This design was run with modified .lib files in place of the original ASAP7 PDK's. Gate delays, capacitances and power were changed (see the excerpt below), so these are not the results of the original ASAP7. The PDK's .lef, .gds and wire RC files are unchanged.

$ cat src/rtl/hamm_encoder_tx_pkg.sv
// Hamming(8,4) shared definitions: FSM states and parity masks,
// common to the serial encoder and the matching decoder.
package hamm_encoder_tx_pkg;

  typedef enum logic [1:0] {
    ST_IDLE,
    ST_SEND,
    ST_GAP
  } state_t;

  // Data bits covered by each parity bit cw[1], cw[2], cw[3].
  localparam logic [3:0] P1_MASK = 4'b1011;
  localparam logic [3:0] P2_MASK = 4'b1101;
  localparam logic [3:0] P3_MASK = 4'b1110;

endpackage

$ cat src/rtl/hamm84_parity.sv
// Combinational Hamming(8,4) codeword builder with overall
// even parity in bit 0.
module hamm84_parity
  import hamm_encoder_tx_pkg::*;
(
  input  logic [3:0] d,
  output logic [7:0] cw
);

  logic [2:0] p;

  assign p[0] = ^(d & P1_MASK);
  assign p[1] = ^(d & P2_MASK);
  assign p[2] = ^(d & P3_MASK);
  assign cw   = {d, p[2], p[1], p[0], ^{d, p}};

endmodule

$ cat src/rtl/hamm_encoder_tx.sv
// Hamming(8,4) encoder with a double-buffered serial transmitter:
// holding register feeds an 8-bit shifter, optional inter-word gap.
module hamm_encoder_tx
  import hamm_encoder_tx_pkg::*;
#(
  parameter int GAP       = 0,
  parameter bit MSB_FIRST = 1'b0
) (
  input  logic       clk,
  input  logic       reset,
  input  logic [3:0] in_data,
  input  logic       in_valid,
  output logic       in_ready,
  input  logic       tx_en,
  output logic       tx_bit,
  output logic       tx_valid,
  output logic       tx_sof,
  output logic [7:0] cw_out,
  output logic       busy
);

  localparam logic [3:0] GAP_LAST =
    (GAP > 0) ? 4'(GAP - 1) : 4'd0;

  state_t     state, state_n;
  logic [7:0] hold, shreg, cw_new;
  logic       hfull;
  logic [2:0] cnt;
  logic [3:0] gcnt;
  logic       accept, load, step, last;

  hamm84_parity u_par (
    .d (in_data),
    .cw(cw_new)
  );

  assign in_ready = ~hfull;
  assign accept   = in_valid & ~hfull;
  assign step     = (state == ST_SEND) & tx_en;
  assign last     = step & (cnt == 3'd7);
  assign tx_valid = step;
  assign tx_sof   = step & (cnt == 3'd0);
  assign tx_bit   = step &
    (MSB_FIRST ? shreg[7] : shreg[0]);
  assign busy     = (state != ST_IDLE) | hfull;

  always_comb begin
    state_n = state;
    load    = 1'b0;
    unique case (state)
      ST_IDLE: begin
        if (hfull) begin
          load    = 1'b1;
          state_n = ST_SEND;
        end
      end
      ST_SEND: begin
        if (last) begin
          if (GAP > 0) begin
            state_n = ST_GAP;
          end else if (hfull) begin
            load = 1'b1;
          end else begin
            state_n = ST_IDLE;
          end
        end
      end
      ST_GAP: begin
        if (gcnt == GAP_LAST) begin
          if (hfull) begin
            load    = 1'b1;
            state_n = ST_SEND;
          end else begin
            state_n = ST_IDLE;
          end
        end
      end
      default: state_n = ST_IDLE;
    endcase
  end

  always_ff @(posedge clk or negedge reset) begin
    if (!reset) begin
      state <= ST_IDLE;
    end else begin
      state <= state_n;
    end
  end

  always_ff @(posedge clk or negedge reset) begin
    if (!reset) begin
      hold   <= 8'h00;
      hfull  <= 1'b0;
      shreg  <= 8'h00;
      cw_out <= 8'h00;
      cnt    <= 3'd0;
      gcnt   <= 4'd0;
    end else begin
      if (accept) begin
        hold <= cw_new;
      end
      // Old content leaves on load while a new word may arrive.
      hfull <= (hfull & ~load) | accept;
      if (load) begin
        shreg  <= hold;
        cw_out <= hold;
        cnt    <= 3'd0;
      end else if (step) begin
        shreg <= MSB_FIRST ? {shreg[6:0], 1'b0}
                           : {1'b0, shreg[7:1]};
        cnt   <= cnt + 3'd1;
      end
      if (state == ST_GAP && state_n == ST_GAP) begin
        gcnt <= gcnt + 4'd1;
      end else begin
        gcnt <= 4'd0;
      end
    end
  end

endmodule

$ cat config.mk
export PLATFORM = asap7
export DESIGN_NAME = hamm_encoder_tx
export DESIGN_NICKNAME = d
export VERILOG_FILES = /design/src/rtl/hamm_encoder_tx_pkg.sv /design/src/rtl/hamm84_parity.sv /design/src/rtl/hamm_encoder_tx.sv
export SDC_FILE = /design/constraint.sdc
export NUM_CORES = 1
export LEC_CHECK = 0
export BUFFER_PORTS_ARGS = -buffer_cell BUFx2_ASAP7_75t_R
export CAP_MARGIN = 15
export CORE_MARGIN = 1
export CORE_UTILIZATION = 45
export CORNER = TC
export DETAILED_ROUTE_END_ITERATION = 7
export GPL_TIMING_DRIVEN = 0
export PLACE_DENSITY = 0.78
export SLEW_MARGIN = 20
export SYNTH_ARGS = -nofsm -noshare
export SYNTH_HDL_FRONTEND = slang
export SYNTH_HIERARCHICAL = 1
export SYNTH_MINIMUM_KEEP_SIZE = 0
export SYNTH_SLANG_ARGS = --single-unit
export TC_NLDM_LIB_FILES = /design/modified/asap7sc7p5t_AO_RVT_TT_nldm_211120.lib /design/modified/asap7sc7p5t_INVBUF_RVT_TT_nldm_220122.lib /design/modified/asap7sc7p5t_OA_RVT_TT_nldm_211120.lib /design/modified/asap7sc7p5t_SIMPLE_RVT_TT_nldm_211120.lib /design/modified/asap7sc7p5t_SEQ_RVT_TT_nldm_220123.lib
$ cat constraint.sdc
# times in ps, capacitances in fF
create_clock -name clk -period 240 [get_ports clk]
set_input_delay 0 -clock clk [delete_from_list [all_inputs] [get_ports clk]]
set_output_delay 0 -clock clk [all_outputs]
set_load 3 [all_outputs]
$ cat asap7_excerpts/config.mk
# Some lines of asap7/config.mk
# A value set with ?= is a default, which the design's own settings replace.
export DONT_USE_CELLS          = *x1p*_ASAP7* *xp*_ASAP7*
export DONT_USE_CELLS          += SDF* ICG*
export MIN_ROUTING_LAYER       ?= M2
export MIN_CLK_ROUTING_LAYER   ?= M4
export MAX_ROUTING_LAYER       ?= M7
$ cat asap7_excerpts/tech.lef
# Some lines of asap7/lef/asap7_tech_1x_201209.lef
LAYER M1
  TYPE ROUTING ;
  DIRECTION VERTICAL ;
  PITCH 0.036 ;
  WIDTH 0.018 ;
END M1
LAYER M2
  TYPE ROUTING ;
  DIRECTION HORIZONTAL ;
  WIDTH 0.018 ;
  PITCH 0.045 0.036 ;
END M2
LAYER M3
  TYPE ROUTING ;
  DIRECTION VERTICAL ;
  PITCH 0.036 ;
  WIDTH 0.018 ;
END M3
LAYER M4
  TYPE ROUTING ;
  DIRECTION HORIZONTAL ;
  PITCH 0.048 ;
  WIDTH 0.024 ;
END M4
LAYER M5
  TYPE ROUTING ;
  DIRECTION VERTICAL ;
  PITCH 0.048 ;
  WIDTH 0.024 ;
END M5
LAYER M6
  TYPE ROUTING ;
  DIRECTION HORIZONTAL ;
  PITCH 0.064 ;
  WIDTH 0.032 ;
END M6
LAYER M7
  TYPE ROUTING ;
  DIRECTION VERTICAL ;
  PITCH 0.064 ;
  WIDTH 0.032 ;
  TYPE ROUTING ;
  DIRECTION VERTICAL ;
END M7
# Some lines of asap7/lef/asap7sc7p5t_28_R_1x_220121a.lef
SITE asap7sc7p5t
  CLASS CORE ;
  SIZE 0.054 BY 0.270 ;
END asap7sc7p5t
$ cat asap7_excerpts/setRC.tcl
# Some lines of asap7/setRC.tcl
# kohm/um and fF/um, for estimates until the routed wires are extracted.
set_layer_rc -layer M2 -resistance 4.62311E-02 -capacitance 1.84542E-01
set_layer_rc -layer M3 -resistance 3.63251E-02 -capacitance 1.53955E-01
set_layer_rc -layer M4 -resistance 2.03083E-02 -capacitance 1.89434E-01
set_layer_rc -layer M5 -resistance 1.93005E-02 -capacitance 1.71593E-01
set_layer_rc -layer M6 -resistance 1.18619E-02 -capacitance 1.76146E-01
set_layer_rc -layer M7 -resistance 1.25311E-02 -capacitance 1.47030E-01
set_wire_rc -signal -resistance 3.23151E-02 -capacitance 1.73323E-01
set_wire_rc -clock -resistance 5.13971E-02 -capacitance 1.44549E-01
$ cat asap7_excerpts/modified/cells.lib
/* modified .lib (not the original values) */
/* Excerpt of the modified library that the flow read. Cells: for some kinds of gate, the type with
   the most instances after synthesis (run 1). Some cells of the worst setup path after synthesis
   (run 1) are included. Delay tables are given for some arcs of that path, cut to the rows and
   columns near its slews and loads. Further tables are examples, with their first few index points
   only. All files have the units and conditions of the first. Other cells, attributes and tables
   are omitted. */
/* /design/modified/asap7sc7p5t_AO_RVT_TT_nldm_211120.lib (modified) */
library (asap7sc7p5t_AO_RVT_TT_nldm_211120) {
  delay_model : table_lookup;
  capacitive_load_unit (1,ff);
  leakage_power_unit : "1pW";
  time_unit : "1ps";
  voltage_unit : "1V";
  nom_voltage : 0.7;
  lu_table_template (delay_template_7x7_x1) {
    variable_1 : input_net_transition;
    variable_2 : total_output_net_capacitance;
  }
  power_lut_template (power_template_7x7_x1) {
    variable_1 : input_transition_time;
    variable_2 : total_output_net_capacitance;
  }
  cell (AOI21x1_ASAP7_75t_R) {
    area : 0.11664;
    leakage_power () {
      value : 52.0532;
    }
    pin (Y) {
      direction : output;
      function : "(!A1 * !B) + (!A2 * !B)";
      timing () {
        related_pin : "A1";
        timing_sense : negative_unate;
        timing_type : combinational;
        cell_rise (delay_template_7x7_x1) {
          index_1 ("5, 10");
          index_2 ("0.36, 0.72");
          values ( \
            "7.15487, 8.49292", \
            "8.24699, 9.57235" \
          );
        }
      }
      internal_power () {
        related_pin : "B";
        when : "(!A1 * !A2)";
        rise_power (power_template_7x7_x1) {
          index_1 ("5, 10");
          index_2 ("0.36, 0.72");
          values ( \
            "0.415997, 0.422471", \
            "0.406576, 0.414626" \
          );
        }
      }
    }
    pin (A1) {
      direction : input;
      capacitance : 1.21265;
    }
    pin (A2) {
      direction : input;
      capacitance : 1.04999;
    }
    pin (B) {
      direction : input;
      capacitance : 1.23646;
    }
  }
}
/* /design/modified/asap7sc7p5t_INVBUF_RVT_TT_nldm_220122.lib (modified) */
library (asap7sc7p5t_INVBUF_RVT_TT_nldm_211120) {
  lu_table_template (delay_template_7x7_x1) {
    variable_1 : input_net_transition;
    variable_2 : total_output_net_capacitance;
  }
  cell (BUFx12f_ASAP7_75t_R) {
    area : 0.26244;
    pin (Y) {
      direction : output;
      function : "A";
      timing () {
        related_pin : "A";
        timing_sense : positive_unate;
        timing_type : combinational;
        cell_fall (delay_template_7x7_x1) {
          index_1 ("20, 40, 80");
          index_2 ("5.76, 11.52");
          values ( \
            "22.4874, 24.9399", \
            "28.6924, 31.2259", \
            "37.1884, 39.9288" \
          );
        }
      }
    }
    pin (A) {
      direction : input;
      capacitance : 2.74117;
    }
  }
  cell (BUFx2_ASAP7_75t_R) {
    area : 0.0729;
    leakage_power () {
      value : 81.8556;
    }
    pin (Y) {
      direction : output;
      function : "A";
    }
    pin (A) {
      direction : input;
      capacitance : 0.625106;
    }
  }
  cell (INVx1_ASAP7_75t_R) {
    area : 0.04374;
    leakage_power () {
      value : 18.4172;
    }
    pin (Y) {
      direction : output;
      function : "!A";
      timing () {
        related_pin : "A";
        timing_sense : negative_unate;
        timing_type : combinational;
        cell_rise (delay_template_7x7_x1) {
          index_1 ("40, 80, 160");
          index_2 ("0.72, 1.44, 2.88");
          values ( \
            "13.8071, 18.2148, 24.8478", \
            "18.5537, 24.7485, 34.0918", \
            "25.1374, 33.7081, 46.6937" \
          );
        }
      }
    }
    pin (A) {
      direction : input;
      capacitance : 0.52074;
    }
  }
}
/* /design/modified/asap7sc7p5t_OA_RVT_TT_nldm_211120.lib (modified) */
library (asap7sc7p5t_OA_RVT_TT_nldm_211120) {
  lu_table_template (delay_template_7x7_x1) {
    variable_1 : input_net_transition;
    variable_2 : total_output_net_capacitance;
  }
  power_lut_template (power_template_7x7_x1) {
    variable_1 : input_transition_time;
    variable_2 : total_output_net_capacitance;
  }
  cell (OA21x2_ASAP7_75t_R) {
    area : 0.10206;
    leakage_power () {
      value : 74.6852;
    }
    pin (Y) {
      direction : output;
      function : "(A1 * B) + (A2 * B)";
      internal_power () {
        related_pin : "B";
        when : "(!A1 * A2)";
        rise_power (power_template_7x7_x1) {
          index_1 ("5, 10, 20");
          index_2 ("1.44, 2.88");
          values ( \
            "0.252299, 0.264491", \
            "0.24692, 0.258745", \
            "0.240842, 0.246316" \
          );
        }
      }
    }
    pin (A1) {
      direction : input;
      capacitance : 0.54359;
    }
    pin (A2) {
      direction : input;
      capacitance : 0.573193;
    }
    pin (B) {
      direction : input;
      capacitance : 0.561201;
    }
  }
  cell (OAI21x1_ASAP7_75t_R) {
    area : 0.11664;
    pin (Y) {
      direction : output;
      function : "(!A1 * !A2) + (!B)";
      timing () {
        related_pin : "A2";
        timing_sense : negative_unate;
        timing_type : combinational;
        cell_rise (delay_template_7x7_x1) {
          index_1 ("10, 20");
          index_2 ("0.72, 1.44, 2.88");
          values ( \
            "10.1711, 12.6454, 17.5594", \
            "12.3177, 14.9716, 19.8848" \
          );
        }
      }
    }
    pin (A1) {
      direction : input;
      capacitance : 1.09015;
    }
    pin (A2) {
      direction : input;
      capacitance : 0.933447;
    }
    pin (B) {
      direction : input;
      capacitance : 1.22568;
    }
  }
}
/* /design/modified/asap7sc7p5t_SIMPLE_RVT_TT_nldm_211120.lib (modified) */
library (asap7sc7p5t_SIMPLE_RVT_TT_nldm_211120) {
  lu_table_template (delay_template_7x7_x1) {
    variable_1 : input_net_transition;
    variable_2 : total_output_net_capacitance;
  }
  cell (AND4x1_ASAP7_75t_R) {
    area : 0.10206;
    leakage_power () {
      value : 35.9298;
    }
    pin (Y) {
      direction : output;
      function : "(A * B * C * D)";
    }
    pin (A) {
      direction : input;
      capacitance : 0.493535;
    }
    pin (B) {
      direction : input;
      capacitance : 0.458592;
    }
    pin (C) {
      direction : input;
      capacitance : 0.455922;
    }
    pin (D) {
      direction : input;
      capacitance : 0.471257;
    }
  }
  cell (AND5x2_ASAP7_75t_R) {
    area : 0.2916;
    pin (Y) {
      direction : output;
      function : "(A * B * C * D * E)";
      timing () {
        related_pin : "C";
        timing_sense : positive_unate;
        timing_type : combinational;
        cell_rise (delay_template_7x7_x1) {
          index_1 ("10, 20, 40, 80");
          index_2 ("5.76, 11.52");
          values ( \
            "58.3499, 73.9712", \
            "60.9274, 76.5475", \
            "65.4819, 81.1005", \
            "72.7352, 88.702" \
          );
        }
      }
    }
    pin (A) {
      direction : input;
      capacitance : 0.827854;
    }
    pin (B) {
      direction : input;
      capacitance : 0.787646;
    }
    pin (C) {
      direction : input;
      capacitance : 0.811589;
    }
    pin (D) {
      direction : input;
      capacitance : 0.786523;
    }
    pin (E) {
      direction : input;
      capacitance : 0.775995;
    }
  }
  cell (NAND2x1_ASAP7_75t_R) {
    area : 0.08748;
    leakage_power () {
      value : 51.0919;
    }
    pin (Y) {
      direction : output;
      function : "(!A) + (!B)";
      timing () {
        related_pin : "A";
        timing_sense : negative_unate;
        timing_type : combinational;
        cell_rise (delay_template_7x7_x1) {
          index_1 ("5, 10, 20");
          index_2 ("0.72, 1.44");
          values ( \
            "12.3487, 15.8761", \
            "14.3901, 18.0333", \
            "18.7433, 22.3179" \
          );
        }
      }
    }
    pin (A) {
      direction : input;
      capacitance : 1.21793;
    }
    pin (B) {
      direction : input;
      capacitance : 1.21811;
    }
  }
  cell (NOR2x2_ASAP7_75t_R) {
    area : 0.1458;
    pin (Y) {
      direction : output;
      function : "(!A * !B)";
      timing () {
        related_pin : "B";
        timing_sense : negative_unate;
        timing_type : combinational;
        cell_fall (delay_template_7x7_x1) {
          index_1 ("20, 40, 80, 160");
          index_2 ("5.76, 11.52, 23.04");
          values ( \
            "17.2143, 25.3168, 41.4566", \
            "22.6548, 31.4825, 47.5503", \
            "30.3441, 42.0431, 60.1436", \
            "40.8448, 56.9282, 81.0166" \
          );
        }
      }
    }
    pin (A) {
      direction : input;
      capacitance : 2.14318;
    }
    pin (B) {
      direction : input;
      capacitance : 2.27642;
    }
  }
  cell (NOR3x1_ASAP7_75t_R) {
    area : 0.16038;
    leakage_power () {
      value : 52.4642;
    }
    pin (Y) {
      direction : output;
      function : "(!A * !B * !C)";
    }
    pin (A) {
      direction : input;
      capacitance : 1.46058;
    }
    pin (B) {
      direction : input;
      capacitance : 1.41881;
    }
    pin (C) {
      direction : input;
      capacitance : 1.37107;
    }
  }
  cell (OR3x1_ASAP7_75t_R) {
    area : 0.08748;
    leakage_power () {
      value : 44.4539;
    }
    pin (Y) {
      direction : output;
      function : "(A) + (B) + (C)";
      timing () {
        related_pin : "A";
        timing_sense : positive_unate;
        timing_type : combinational;
        cell_rise (delay_template_7x7_x1) {
          index_1 ("5, 10");
          index_2 ("0.72, 1.44");
          values ( \
            "12.5064, 15.3831", \
            "14.0816, 16.9528" \
          );
        }
      }
    }
    pin (A) {
      direction : input;
      capacitance : 0.585594;
    }
    pin (B) {
      direction : input;
      capacitance : 0.547531;
    }
    pin (C) {
      direction : input;
      capacitance : 0.547815;
    }
  }
  cell (TIEHIx1_ASAP7_75t_R) {
    area : 0.04374;
    leakage_power () {
      value : 0.350733;
    }
    pin (H) {
      direction : output;
      function : "1";
    }
  }
  cell (XNOR2x1_ASAP7_75t_R) {
    area : 0.17496;
    leakage_power () {
      value : 102.233;
    }
    pin (Y) {
      direction : output;
      function : "(A * B) + (!A * !B)";
      timing () {
        related_pin : "A";
        timing_sense : positive_unate;
        timing_type : combinational;
        when : "B";
        cell_rise (delay_template_7x7_x1) {
          index_1 ("5, 10, 20");
          index_2 ("0.72, 1.44");
          values ( \
            "22.6818, 25.2387", \
            "24.371, 26.8155", \
            "28.0546, 30.4868" \
          );
        }
      }
    }
    pin (A) {
      direction : input;
      capacitance : 1.77789;
    }
    pin (B) {
      direction : input;
      capacitance : 1.77413;
    }
  }
}
/* /design/modified/asap7sc7p5t_SEQ_RVT_TT_nldm_220123.lib (modified) */
library (asap7sc7p5t_SEQ_RVT_TT_nldm_220123) {
  lu_table_template (delay_template_7x7) {
    variable_1 : input_net_transition;
    variable_2 : total_output_net_capacitance;
  }
  power_lut_template (passive_power_template_7x1) {
    variable_1 : input_transition_time;
  }
  cell (DFFASRHQNx1_ASAP7_75t_R) {
    area : 0.37908;
    leakage_power () {
      value : 152.934;
    }
    pin (QN) {
      direction : output;
      function : "IQN";
      timing () {
        related_pin : "CLK";
        timing_sense : non_unate;
        timing_type : rising_edge;
        cell_fall (delay_template_7x7) {
          index_1 ("5, 10, 20");
          index_2 ("5.76, 11.52, 23.04");
          values ( \
            "76.613, 97.147, 133.985", \
            "78.2558, 98.7943, 135.629", \
            "81.4508, 101.991, 138.826" \
          );
        }
      }
    }
    pin (CLK) {
      direction : input;
      capacitance : 0.425867;
      internal_power () {
        when : "(!D * !RESETN * !SETN * !QN)";
        rise_power (passive_power_template_7x1) {
          index_1 ("5, 10");
          values ( \
            "0.400521, 0.396162" \
          );
        }
      }
    }
    pin (D) {
      direction : input;
      capacitance : 0.516745;
    }
    pin (RESETN) {
      direction : input;
      capacitance : 0.680607;
    }
    pin (SETN) {
      direction : input;
      capacitance : 0.993094;
    }
    ff (IQN,IQNN) {
      clear : "!SETN";
      clocked_on : "CLK";
      next_state : "!D";
      preset : "!RESETN";
    }
  }
}
(results with the modified .lib)
After elaboration in Yosys (flattened, before gate mapping):

Cells that the tools add are included.

* bits in registers: 34
* latch bits: 0
* bits in writable memories: 0
* ROM bits: 0
* output and inout bits: 13
* memories: 0

* $add $sub $neg: 2
* multiply operators: 0
* div/mod/pow operators: 0
* magnitude comparators: 0
* equality and inequality tests: 4
* shift-type cells: 0
* multiplexer cells: 15
* bitwise gates (word level): 10
* reduce and logical (&&, ||, !) cells: 10

Operators with widths (number)
* 2-to-1 mux 8 bit: 2
* XOR reduction 4 bit: 3
* 2-to-1 mux 2 bit: 4
* XOR reduction 7 bit: 1
* bitwise AND 1 bit: 6
* 2-to-1 mux 3 bit: 2
* one-hot mux 2 bit (3 select lines): 1
* adder 4 x 1 -> 4 bit (second input constant): 1
* equality test 2 bit (second input constant): 2
* logical NOT 4 bit: 1
* 2-to-1 mux 1 bit: 4
* 2-to-1 mux 4 bit: 1
* nonzero test 2 bit: 2
* adder 3 x 1 -> 3 bit (second input constant): 1
* equality test 3 bit (second input constant): 1
* logical NOT 3 bit: 1
* one-hot mux 1 bit (3 select lines): 1
* equality test 2 x 1 -> 1 bit (second input constant): 1
* logical NOT 2 bit: 1
* NOT 1 bit: 2
* OR 1 bit: 2
* logical AND 1 bit: 1

Depth between registers and ports, before layout:

Gate-level depths: netlist (run 1).

* depth after elaboration: 8
* mapped depth: 6

Modules after synthesis:

The synthesis (run 1) kept the hierarchy.

Modules (own cells, without submodules)
* hamm_encoder_tx: times used 1, cells an instance 143, area each 23.532 um^2, sequential area each 12.889 um^2
* hamm84_parity: times used 1, cells an instance 10, area each 1.341 um^2, sequential area each 0.000 um^2

Worst setup path before layout (run 1):

OpenSTA, ideal clock, no wires.

* kind: register to register
* start: register hfull
* end: register shreg[7]
* setup time: 24.4 ps
* data arrival time: 237.7 ps
* slack: -22.1 ps
* stages on the path, launching flop included: 6
* period minus slack after synthesis: 262.1 ps
* cell sequence: DFFASRHQNx1 > INVx1 > AND5x2 > NOR2x2 > BUFx12f > OAI21x1

* word-level cells in the longest chain between the ends: 4

Ends and longest elaborated chain
* start: declaration: RTL line hamm_encoder_tx.sv:27 `logic hfull;`
* start signal: assignment: RTL line hamm_encoder_tx.sv:103 `hfull <= (hfull & ~load) | accept;`
* 2-to-1 mux 1 bit *: RTL line hamm_encoder_tx.sv:52, hamm_encoder_tx.sv:61, hamm_encoder_tx.sv:70
* 2-to-1 mux 1 bit, on equally long branches: RTL line hamm_encoder_tx.sv:69, hamm_encoder_tx.sv:58
* one-hot mux 1 bit (3 select lines) *: RTL line hamm_encoder_tx.sv:50 `unique case (state)`
* 2-to-1 mux 8 bit / nonzero test 2 bit (equally long branches)
* end signal: assignment: RTL line hamm_encoder_tx.sv:105 `shreg <= hold;`
* end signal: assignment: RTL line hamm_encoder_tx.sv:109 `shreg <= MSB_FIRST ? {shreg[6:0], 1'b0}`
* end: declaration: RTL line hamm_encoder_tx.sv:26 `logic [7:0] hold, shreg, cw_new;`

Mark *: on every way between the ends. The rest lies on a longest branch, timed or not.
A chain may end at the register's enable or synchronous reset.

Final worst setup path (run 1):

* start: register state[1]
* end: output port tx_bit

* word-level cells in the longest chain between the ends: 3

Ends and longest elaborated chain
* start: declaration: RTL line hamm_encoder_tx.sv:25 `state_t state, state_n;`
* start signal: assignment: RTL line hamm_encoder_tx.sv:86 `state <= state_n;`
* equality test 2 x 1 -> 1 bit: RTL line hamm_encoder_tx.sv:39 `assign step = (state == ST_SEND) & tx_en;`
* bitwise AND 1 bit: RTL line hamm_encoder_tx.sv:39
* bitwise AND 1 bit: RTL line hamm_encoder_tx.sv:43 `assign tx_bit = step &`
* end: declaration: RTL line hamm_encoder_tx.sv:15 `output logic tx_bit,`

No other way between the ends.

Use of the excerpt's cells after synthesis (run 1):

Instances and area
* DFFASRHQNx1: number 34, total area 12.889 um^2
* OA21x2: number 17, total area 1.735 um^2
* AOI21x1: number 15, total area 1.750 um^2
* INVx1: number 15, total area 0.656 um^2
* NAND2x1: number 10, total area 0.875 um^2
* AND4x1: number 8, total area 0.816 um^2
* BUFx2: number 7, total area 0.510 um^2
* XNOR2x1: number 6, total area 1.050 um^2
* OAI21x1: number 5, total area 0.583 um^2
* OR3x1: number 3, total area 0.262 um^2
* AND5x2: number 1, total area 0.292 um^2
* BUFx12f: number 1, total area 0.262 um^2
* NOR3x1: number 1, total area 0.160 um^2
* NOR2x2: number 1, total area 0.146 um^2
* TIEHIx1: number 1, total area 0.044 um^2
* types not in the excerpt (11): number 28, total area 2.843 um^2
* all cells: number 153, total area 24.873 um^2

Worst setup path after synthesis (run 1), arc by arc:

OpenSTA, ideal clock, no wires.

* kind: register to register
* launch clock arrival: 0.0 ps

Arc by arc
* DFFASRHQNx1: arc CLK to QN, edge in and out rise to fall, slew at the input 0.0 ps, output load 6.22 fF, arc delay 76.6 ps
* INVx1: arc A to Y, edge in and out fall to rise, slew at the input 56.3 ps, output load 1.65 fF, arc delay 22.0 ps
* AND5x2: arc C to Y, edge in and out rise to rise, slew at the input 25.4 ps, output load 6.85 fF, arc delay 65.1 ps
* NOR2x2: arc B to Y, edge in and out rise to fall, slew at the input 47.4 ps, output load 11.23 fF, arc delay 33.0 ps
* BUFx12f: arc A to Y, edge in and out fall to fall, slew at the input 40.3 ps, output load 10.54 fF, arc delay 30.9 ps
* OAI21x1: arc A2 to Y, edge in and out fall to rise, slew at the input 13.2 ps, output load 0.52 fF, arc delay 10.1 ps

* data arrival time: 237.7 ps
* required time: 215.6 ps
* slack: -22.1 ps

(results with the modified .lib)
==> out/qor.txt, run 1 <==
status - completed
Wirelength per Cell - 1.45 um
Fin. Hold Viols - 0
Die Area - 89.0 sq um
P&R area growth vs syn - 30.5%
DR iter-0 viols - 28
power per cell area - 26900 nW/um^2
critical path arrival - 235 ps
post-synthesis xor/xnor area fraction - 6.15%
share of layout cells above drive strength 1 - 40.5%
Worst EP required - 240 ps
highest clock rate - 4.25 GHz
Clk Latency, worst-skew pair - 53 ps
core area - 53.9 sq um
worst hold path class - primary input to async pin
DR vias/cell - 5.54
combinational family with the most area after synthesis - compound AO/OA/AOI/OAI gates
Register Area - 12.9 sq um
HPWL Detailed - 286 um
hold_ws - 3.76 ps
yosys warns - 33
Fillers - 292
simple-gate portion of the synthesized area - 14.6%
largest net degree at the start of global routing - 35
Tcrit/Tclk final - 98.0%
Setup CP Type - flop to primary output
library cells used by synthesis - 26
# DRC - 0
area of the multi-input gates - 10.4 sq um
IO Count - 21
Placer Congestion - 0.491
Synth Register Bits - 34
Tot Pwr - 0.871 mW
Compound-Gate Fraction of Synth Area - 20.9%
min Tclk post-route - 235 ps
drt first pass iters - 4
initial core utilization - 46.1%
vias in the first global route - 1552
final count of pins violating max slew - 0
Via Count - 1640
endpoints failing setup - 0
Syn Area/Cell - 0.163 sq um
max cap viols - 0
total CTS buffers - 5
startpoint types - flop
Slowest-stage cell, CP - DFFASRHQNx1
Non-Filler Instances - 296
CP max stage delay - 64 ps
CTS tree - done
chip width - 9.43 um
gr usage total - 6.41%
clk buf depth - 2
Placed Instances - 260
Antenna Nets Post-Route - 0
clk root buf - BUFx2
worst-path cell chain - INVx2, OR3x1, BUFx3, NOR2x1, BUFx2
Synth Cell Area - 24.9 sq um
Worst path top cell family by delay - buffers and inverters
first-pass GRT wire length - 718 um
clk sinks - 34
leakage power total - 12.5 nW
register area share after synthesis - 51.8%
H-tree levels - 2
final-stage net count - 250
unrepaired setup endpoints after global routing - yes
Worst Path Buf+Inv - 3
crit path capture type - primary output
Die H - 9.43 um
Clk pin slew, worst setup/hold paths - 29 ps
ant diodes - 0
post-synthesis adder-cell area fraction - 0%
Cell Rows - 27
drt total wl - 429 um
post-synthesis instance total - 153
Slew HR - 56.2%
Max FO, Critical Path - 10
final global-route overflow total - 0
Port Buffers - 20
Least-Margin Pin Slew - 140 ps
Worst Skew - 4.51 ps
worst vdd ir - 5230 uV
[worst min-delay path, stage by stage]
cell	delay (ps)
BUFx2	14
BUFx2	17
BUFx2	65
[flip-flops by register name (all words and copies together), names as in the netlist]
signal,count
cnt,3
cw_out,8
gcnt,4
hfull,1
hold,8
shreg,8
state,2
[path summary, 6_finish.rpt]
check,slack [ps],endpoint,cells after the start,startpoint
setup reg to reg,7,cnt[1]$_DFFE_PN0P_,5,cnt[0]$_DFFE_PN0P_
setup / recovery,5,tx_bit,5,state[1]$_DFF_PN0_
hold reg to reg,52,cw_out[2]$_DFFE_PN0P_,1,cw_out[2]$_DFFE_PN0P_
hold / removal,4,gcnt[1]$_DFF_PN0_,3,reset
min in group clk,6,hold[7]$_DFFE_PN0P_,4,in_data[3]
max in group asynchronous,205,cw_out[2]$_DFFE_PN0P_,3,reset
[cells in the final DEF (no fill, tap or decap)]
cell type,instances
OR3x1,3
INVx2,4
NAND2x1,9
XNOR2x2,1
INVx1,13
AND2x2,4
DFFASRHQNx1,34
NAND2x2,1
AO21x1,9
AND4x1,8
XNOR2x1,6
NOR2x1,1
OR2x2,1
OAI21x1,5
NOR2x2,1
AND4x2,1
OA211x2,2
BUFx12f,1
BUFx3,19
BUFx6f,3
TIEHIx1,34
AND3x1,5
OA21x2,17
AOI21x1,15
XOR2x2,2
NOR3x1,1
AND5x2,1
AO32x1,1
BUFx2,40
[power breakdown]
part | switching [mW] | leakage, nW | internal (mW) | total (mW)
sequential | 0.0514 | 3.29 | 0.380 | 0.432
combinational | 0.141 | 9.02 | 0.220 | 0.361
clock | 0.0486 | 0.223 | 0.0306 | 0.0792
total | 0.241 | 12.5 | 0.630 | 0.871
[stage by stage]
step / area (sq um) / setup TNS [ps] / util [%] / setup slack (ps)
6_report: 32.5 / 0 / 60.2 / 4.84
5_1_grt: 32.5 / -9.09 / 60.2 / -4.98
4_1_cts: 32.0 / -7.90 / 59.3 / -4.16
3_5_place_dp: 29.4 / -493 / 54.4 / -41.7
3_3_place_gp: 29.4 / -450 / 54.4 / -38.5
2_1_floorplan: 26.3 / -219 / - / -20.7
[cell usage after synthesis]
cell / instances / area, sq um
DFFASRHQNx1: 34 / 12.9
OA21x2: 17 / 1.74
AOI21x1: 15 / 1.75
INVx1: 15 / 0.656
NAND2x1: 10 / 0.875
AO21x1: 9 / 0.787
AND4x1: 8 / 0.816
BUFx2: 7 / 0.510
XNOR2x1: 6 / 1.05
AND3x1: 5 / 0.437
OAI21x1: 5 / 0.583
AND2x2: 4 / 0.350
OR3x1: 3 / 0.262
OA211x2: 2 / 0.233
XOR2x2: 2 / 0.321
AND4x2: 1 / 0.117
AND5x2: 1 / 0.292
AO32x1: 1 / 0.117
BUFx12f: 1 / 0.262
BUFx6f: 1 / 0.146
NOR2x1: 1 / 0.0875
NOR2x2: 1 / 0.146
NOR3x1: 1 / 0.160
OR2x2: 1 / 0.0875
TIEHIx1: 1 / 0.0437
XNOR2x2: 1 / 0.160
[layout make-up]
type                    instances  share of cell area, %
plain buffers                   8                   2.65
well taps                      54                   4.85
flip-flops and latches         34                   39.7
clock buffers                   5                   1.12
repair buffers                 50                   12.5
multi-input cells              94                   32.1
inverters                      15                   2.20
clock inverters                 2                  0.270
tie cells                      34                   4.58
[what timing repair did]
item | 4_1_cts | 5_1_grt
hold buffers | 11 | 0
pin swaps | 4 | 4
endpoints found under the setup margin | 30 | 8
setup buffers | 14 | 5
endpoints found under the hold margin | 42 | 0
resized for setup | 4 | 5
[per-layer routing]
layer / track usage [%] / vias to the layer above / routed length [um] / share of wire (%)
M7: 0 / - / 0 / 0
M6: 0 / 0 / 0 / 0
M5: 2.75 / 0 / 15 / 3.5
M4: 2.31 / 11 / 36 / 8.4
M3: 12.3 / 86 / 217 / 51
M2: 14.1 / 896 / 159 / 37
M1: - / 647 / - / -
[kinds of logic after synthesis]
group | Yosys count
AOI/OAI and AO/OA | 49
xor gates and xnor gates | 9
buffers and inverters | 24
DFF | 34
other | 1
and+or+nand+nor | 36
Power figures use the tool's default switching activity.
==> run 2: changes to the inputs <==
--- a/config.mk
+++ b/config.mk
@@ -12,7 +12,7 @@
 export CORNER = TC
 export DETAILED_ROUTE_END_ITERATION = 7
 export GPL_TIMING_DRIVEN = 0
-export PLACE_DENSITY = 0.78
+export PLACE_DENSITY = 0.76
 export SLEW_MARGIN = 20
 export SYNTH_ARGS = -nofsm -noshare
 export SYNTH_HDL_FRONTEND = slang
==> constraint.sdc (replaced) <==
# times in ps, capacitances in fF
create_clock -name clk -period 220 [get_ports clk]
set_input_delay 0 -clock clk [delete_from_list [all_inputs] [get_ports clk]]
set_output_delay 0 -clock clk [all_outputs]
set_load 3 [all_outputs]
(results with the modified .lib)
==> run 2 against run 1 <==
Effect of this change: wire length is 5.4% higher; clock power is 10% higher; cell count is 2.4% higher; the flow now finishes with violations (negative setup slack); final area is 2.9% higher; combinational power is 15% higher; core utilization is 1.8 points higher; critical path type is now flop to flop; worst setup slack worse by 22 ps; sequential share of layout area is 1.1 points lower; critical path depth stayed put; clock skew is 0.15 ps higher; largest power group unchanged.
==> out/qor.txt, run 2 (synthesis gave the netlist of run 1 again) <==
clk root buf - BUFx2 (unchanged)
largest net degree at the start of global routing - 35 (unchanged)
final global-route overflow total - 0 (unchanged)
Wirelength per Cell - 1.49 um (was 1.45 um)
Max FO, Critical Path - 5 (was 10)
total CTS buffers - 5 (unchanged)
status - finished with violations (was completed)
gr usage total - 6.90% (was 6.41%)
worst vdd ir - 5550 uV (was 5230 uV)
switching share of power - 27.6% (was 27.7%)
DR iter-0 viols - 51 (was 28)
Gate power share - 42.8% (was 41.4%)
Die H - 9.43 um (unchanged)
drt total wl - 452 um (was 429 um)
Reg power frac - 48.2% (was 49.5%)
Die Area - 89.0 sq um (unchanged)
Placer Congestion - 0.506 (was 0.491)
final-stage net count - 257 (was 250)
IO Count - 21 (unchanged)
Clk Latency, worst-skew pair - 54 ps (was 53 ps)
min Tclk post-route - 237 ps
final count of pins violating max slew - 0 (unchanged)
leading registers by flop count - cw_out x8, hold x8, shreg x8 (unchanged)
HPWL Detailed - 287 um (was 286 um)
Via Count - 1786 (was 1640)
CTS tree - done (unchanged)
Fin. Hold Viols - 0 (unchanged)
Cell Rows - 27 (unchanged)
Slew HR - 55.7% (was 56.2%)
ant diodes - 0 (unchanged)
clk buf depth - 2 (unchanged)
first-pass GRT wire length - 766 um (was 718 um)
Non-Filler Instances - 303 (was 296)
critical path arrival - 275 ps (was 235 ps)
initial core utilization - 46.1% (unchanged)
commonest non-fill, non-tap cell in the layout - BUFx2 (unchanged)
power per cell area - 29100 nW/um^2 (was 26900 nW/um^2)
Least-Margin Pin Slew - 142 ps (was 140 ps)
H-tree levels - 2 (unchanged)
failing checks - negative setup slack
Setup CP Type - flop to flop (was flop to primary output)
Worst Skew - 4.66 ps (was 4.51 ps)
drt first pass iters - 2 (was 4)
max cap viols - 0 (unchanged)
setup slack after layout - -16.8 ps (was 4.84 ps)
startpoint types - flop (unchanged)
vias in the first global route - 1690 (was 1552)
commonest cells after routing, fill and taps aside - BUFx2, DFFASRHQNx1, TIEHIx1 (unchanged)
Antenna Nets Post-Route - 0 (unchanged)
Clk pin slew, worst setup/hold paths - 29 ps (about the same)
crit path capture type - flop (was primary output)
Tcrit/Tclk final - 108%
clock power share - 9.0% (was 9.1%)
chip width - 9.43 um (unchanged)
clk sinks - 34 (unchanged)
P&R area growth vs syn - 34.3% (was 30.5%)
unrepaired setup endpoints after global routing - yes (unchanged)
# DRC - 0 (unchanged)
Port Buffers - 20 (unchanged)
NetSw - 0.268 mW (was 0.241 mW)
Placed Instances - 260 (unchanged)
share of layout cells above drive strength 1 - 42.2% (was 40.5%)
DR vias/cell - 5.89 (was 5.54)
endpoints failing setup - 19 (was 0)
leakage power total - 13.8 nW (was 12.5 nW)
Worst EP required - 258 ps (was 240 ps)
core area - 53.9 sq um (unchanged)
Place WS - -58.0 ps (was -41.7 ps)
Internal - 0.704 mW (was 0.630 mW)
highest clock rate - 4.22 GHz
worst hold path class - primary input to flop (was primary input to async pin)
==> run 2: worst paths after layout <==
path                       cells past startpoint               endpoint  slack [ps]             startpoint
hold / removal                                 4        hfull$_DFF_PN0_         0.7               in_valid
setup / recovery                               5  cw_out[0]$_DFFE_PN0P_         -17     cnt[1]$_DFFE_PN0P_
min in group asynchronous                      3      gcnt[2]$_DFF_PN0_           1                  reset
setup reg to reg                               5  cw_out[0]$_DFFE_PN0P_         -17     cnt[1]$_DFFE_PN0P_
hold reg to reg                                1  cw_out[2]$_DFFE_PN0P_          52  cw_out[2]$_DFFE_PN0P_
max in group asynchronous                      3  cw_out[6]$_DFFE_PN0P_         185                  reset
==> run 2: worst max-delay path, cell delays in order, from the launching register on <==
cell	delay, ps
DFFASRHQNx1	69
NOR3x1	21
AND5x2	61
NOR2x2	27
BUFx6f	29
AOI21x1	11
==> run 2: power by group through the flow <==
stage | combinational, mW | sequential (mW) | clock (mW)
after floorplan | 0.276 | 0.480 | 0
after global placement | 0.331 | 0.486 | 0
after detailed placement | 0.333 | 0.488 | 0
after CTS | 0.407 | 0.469 | 0.0879
after global routing | 0.431 | 0.473 | 0.0935
final | 0.416 | 0.469 | 0.0874
==> run 2: area by class of cell <==
type                    instances  area [sq um]
plain buffers                   8         0.860
clock buffers                   5         0.365
clock inverters                 2        0.0875
fillers                       284          20.5
inverters                      15         0.714
multi-input cells              95          10.6
flip-flops and latches         34          12.9
well taps                      54          1.57
tie cells                      34          1.49
repair buffers                 56          4.86
==> run 2: per-layer routing <==
layer | wire, um | track usage, % | vias up
M4 | 38 | 1.90 | 14
M6 | 0 | 0 | 0
M1 | - | - | 666
M7 | 0 | 0 | -
M2 | 159 | 14.9 | 1003
M3 | 237 | 13.9 | 103
M5 | 16 | 3.00 | 0
==> run 2: repair_timing <==
item | in CTS | in global routing
setup buffers | 22 | 3
gates resized for setup | 17 | 2
gates cloned | 2 | 0
pin swaps | 13 | 4
endpoints found under the setup margin | 32 | 21
hold buffers | 10 | 0
hold endpoints to repair | 42 | 0
==> run 2: metrics by stage <==
| stage | power [mW] | setup TNS (ps) | hold slack, ps | utilization (%) | area (sq um) |
|---|---|---|---|---|---|
| after floorplan | 0.757 | -676 | -20.1 | - | 26.3 |
| after global routing | 0.998 | -354 | 0.901 | 61.9 | 33.4 |
| after CTS | 0.964 | -153 | 0.195 | 61.2 | 33.0 |
| after global placement | 0.817 | -1064 | 32.9 | 54.4 | 29.4 |
| after detailed placement | 0.821 | -1060 | 32.6 | 54.4 | 29.4 |
| final | 0.972 | -239 | 0.658 | 61.9 | 33.4 |
==> run 3: changes to the inputs <==
--- a/config.mk
+++ b/config.mk
@@ -5,14 +5,14 @@
 export SDC_FILE = /design/constraint.sdc
 export NUM_CORES = 1
 export LEC_CHECK = 0
-export BUFFER_PORTS_ARGS = -buffer_cell BUFx2_ASAP7_75t_R
 export CAP_MARGIN = 15
 export CORE_MARGIN = 1
 export CORE_UTILIZATION = 45
 export CORNER = TC
 export DETAILED_ROUTE_END_ITERATION = 7
+export DONT_BUFFER_PORTS = 1
 export GPL_TIMING_DRIVEN = 0
-export PLACE_DENSITY = 0.76
+export PLACE_DENSITY = 0.72
 export SLEW_MARGIN = 20
 export SYNTH_ARGS = -nofsm -noshare
 export SYNTH_HDL_FRONTEND = slang
(results with the modified .lib)
==> run 3 against run 2 <==
Effect of this change: the run still ends with negative setup slack unresolved; sequential cell count did not move; die area did not move; power fell by 7.9%; critical path type unchanged; critical endpoint is now cw_out[6]$_DFFE_PN0P_.
==> out/qor.txt, run 3 (synthesis gave the netlist of run 1 again) <==
NetSw - 0.253 mW (was 0.268 mW)
commonest cells after routing, fill and taps aside - DFFASRHQNx1, TIEHIx1, BUFx2 (was BUFx2, DFFASRHQNx1, TIEHIx1)
clock power share - 9.6% (was 9.0%)
switching share of power - 28.3% (was 27.6%)
startpoint types - flop (unchanged)
cell depth of the worst setup path - 5 (unchanged)
clk root buf - BUFx2 (unchanged)
drt total wl - 426 um (was 452 um)
finished layout cell area - 31.1 sq um (was 33.4 sq um)
CTS tree - done (unchanged)
total CTS buffers - 5 (unchanged)
first-pass GRT wire length - 710 um (was 766 um)
DR iter-0 viols - 52 (was 51)
Critical path origin - hfull$_DFF_PN0_ (was cnt[1]$_DFFE_PN0P_)
Worst Min Path Start - in_valid (unchanged)
leakage power total - 11.5 nW (was 13.8 nW)
Clk Latency, worst-skew pair - 53 ps (was 54 ps)
final count of pins violating max slew - 0 (unchanged)
Wirelength per Cell - 1.54 um (was 1.49 um)
hold_ws - 1.31 ps (was 0.658 ps)
Placer Congestion - 0.510 (was 0.506)
endpoints failing setup - 20 (was 19)
reg2reg path depth - 5 (unchanged)
hold depth - 4 (unchanged)
highest clock rate - 4.00 GHz (was 4.22 GHz)
Place WS - -59.2 ps (was -58.0 ps)
H-tree levels - 2 (unchanged)
Die H - 9.43 um (unchanged)
Antenna Nets Post-Route - 0 (unchanged)
clk sinks - 34 (unchanged)
Max FO, Critical Path - 10 (was 5)
final-stage net count - 231 (was 257)
Internal - 0.642 mW (was 0.704 mW)
# DRC - 0 (unchanged)
power per cell area - 28800 nW/um^2 (was 29100 nW/um^2)
Cell Rows - 27 (unchanged)
drt first pass iters - 3 (was 2)
max cap viols - 0 (unchanged)
status - finished with violations (unchanged)
M4 wire length - 28 um (was 38 um)
placed cell area - 27.9 sq um (was 29.4 sq um)
critical path arrival - 285 ps (was 275 ps)
reg2reg start - hfull$_DFF_PN0_ (was cnt[1]$_DFFE_PN0P_)
Via Count - 1597 (was 1786)
Slew HR - 56.0% (was 55.7%)
unrepaired setup endpoints after global routing - yes (unchanged)
Worst path top cell family by delay - flip-flops (was simple AND/OR/NAND/NOR gates)
final global-route overflow total - 0 (unchanged)
vias in the first global route - 1557 (was 1690)
Worst Path Buf+Inv - 2 (was 1)
M2 wire length - 143 um (was 159 um)
Tcrit/Tclk final - 114% (was 108%)
P&R area growth vs syn - 25.0% (was 34.3%)
core area - 53.9 sq um (unchanged)
Die Area - 89.0 sq um (unchanged)
IO Count - 21 (unchanged)
clk buf depth - 2 (unchanged)
chip width - 9.43 um (unchanged)
Worst Skew - 4.65 ps (was 4.66 ps)
HPWL Detailed - 301 um (was 287 um)
Gate power share - 36.5% (was 42.8%)
CP max stage delay - 95 ps (was 69 ps)
min Tclk post-route - 250 ps (was 237 ps)
Reg power frac - 53.9% (was 48.2%)
Port Buffers - 0 (was 20)
Least-Margin Pin Slew - 141 ps (was 142 ps)
initial core utilization - 46.1% (unchanged)
DR vias/cell - 5.77 (was 5.89)
worst-path cell chain - INVx2, AND5x2, NOR2x2, BUFx12f, AOI21x1 (was NOR3x1, AND5x2, NOR2x2, BUFx6f, AOI21x1)
leading registers by flop count - cw_out x8, hold x8, shreg x8 (unchanged)
crit path capture type - flop (unchanged)
Clk pin slew, worst setup/hold paths - 28 ps (was 29 ps)
M3 WL post-DR - 240 um (was 237 um)
worst vdd ir - 4910 uV (was 5550 uV)
ant diodes - 0 (unchanged)
Setup CP Type - flop to flop (unchanged)
Worst EP required - 255 ps (was 258 ps)
share of layout cells above drive strength 1 - 36.3% (was 42.2%)
Slowest-stage cell, CP - DFFASRHQNx1 (unchanged)
Fin. Hold Viols - 0 (unchanged)
gr usage total - 6.34% (was 6.90%)
worst hold path class - primary input to flop (unchanged)
largest net degree at the start of global routing - 35 (unchanged)
failing checks - negative setup slack (unchanged)
setup slack after layout - -29.9 ps (was -16.8 ps)
-- run 3: cell type report --
class	count	area (sq um)
clock buffer	5	0.365
inverter	15	0.729
multi-input combinational	94	10.5
clock inverter	2	0.0875
timing repair buffer	32	2.70
buffer	7	0.773
fill	277	22.8
tap	54	1.57
sequential	34	12.9
tie	34	1.49
-- run 3: worst min-delay path: stages --
cell	delay, ps
BUFx2	18
NAND2x2	14
BUFx2	29
OAI21x1	9
-- run 3: repair_timing --
action / 4_1_cts / 5_1_grt
resized for setup: 10 / 5
hold buffers: 17 / 0
setup endpoints to repair: 31 / 22
hold endpoints to repair: 50 / 0
gates cloned: 0 / 0
setup buffers: 11 / 4
pin swaps: 5 / 3
-- run 3: per-layer routing --
layer / global-route usage (%) / vias up / share of wire, %
M7: 0 / - / 0
M6: 0 / 0 / 0
M5: 1.79 / 0 / 2.8
M4: 2.36 / 19 / 6.6
M3: 14.4 / 66 / 56
M2: 12.1 / 901 / 34
M1: - / 611 / -
-- run 3: final timing paths --
kind	endpoint	slack [ps]
min reg2reg	cw_out[1]$_DFFE_PN0P_	52
min in group asynchronous	state[0]$_DFF_PN0_	6
max in group asynchronous	cw_out[4]$_DFFE_PN0P_	183
min	hfull$_DFF_PN0_	1
max reg2reg	cw_out[6]$_DFFE_PN0P_	-30
max	cw_out[6]$_DFFE_PN0P_	-30
-- run 3: power by group through the flow --
stage               logic (mW)  clock network, mW  registers, mW
finish                   0.327             0.0861          0.482
global placement         0.290                  0          0.488
detailed placement       0.294                  0          0.489
CTS                      0.326             0.0879          0.482
global route             0.340             0.0940          0.486
floorplan                0.276                  0          0.480
-- run 3: through the flow --
stage	std cells	TNS, ps	util (%)	total power, mW
2_1_floorplan	186	-676	-	0.757
3_3_place_gp	240	-1166	51.7	0.778
3_5_place_dp	240	-1236	51.7	0.783
4_1_cts	275	-527	57.2	0.897
5_1_grt	277	-608	57.7	0.920
6_report	277	-491	57.7	0.895
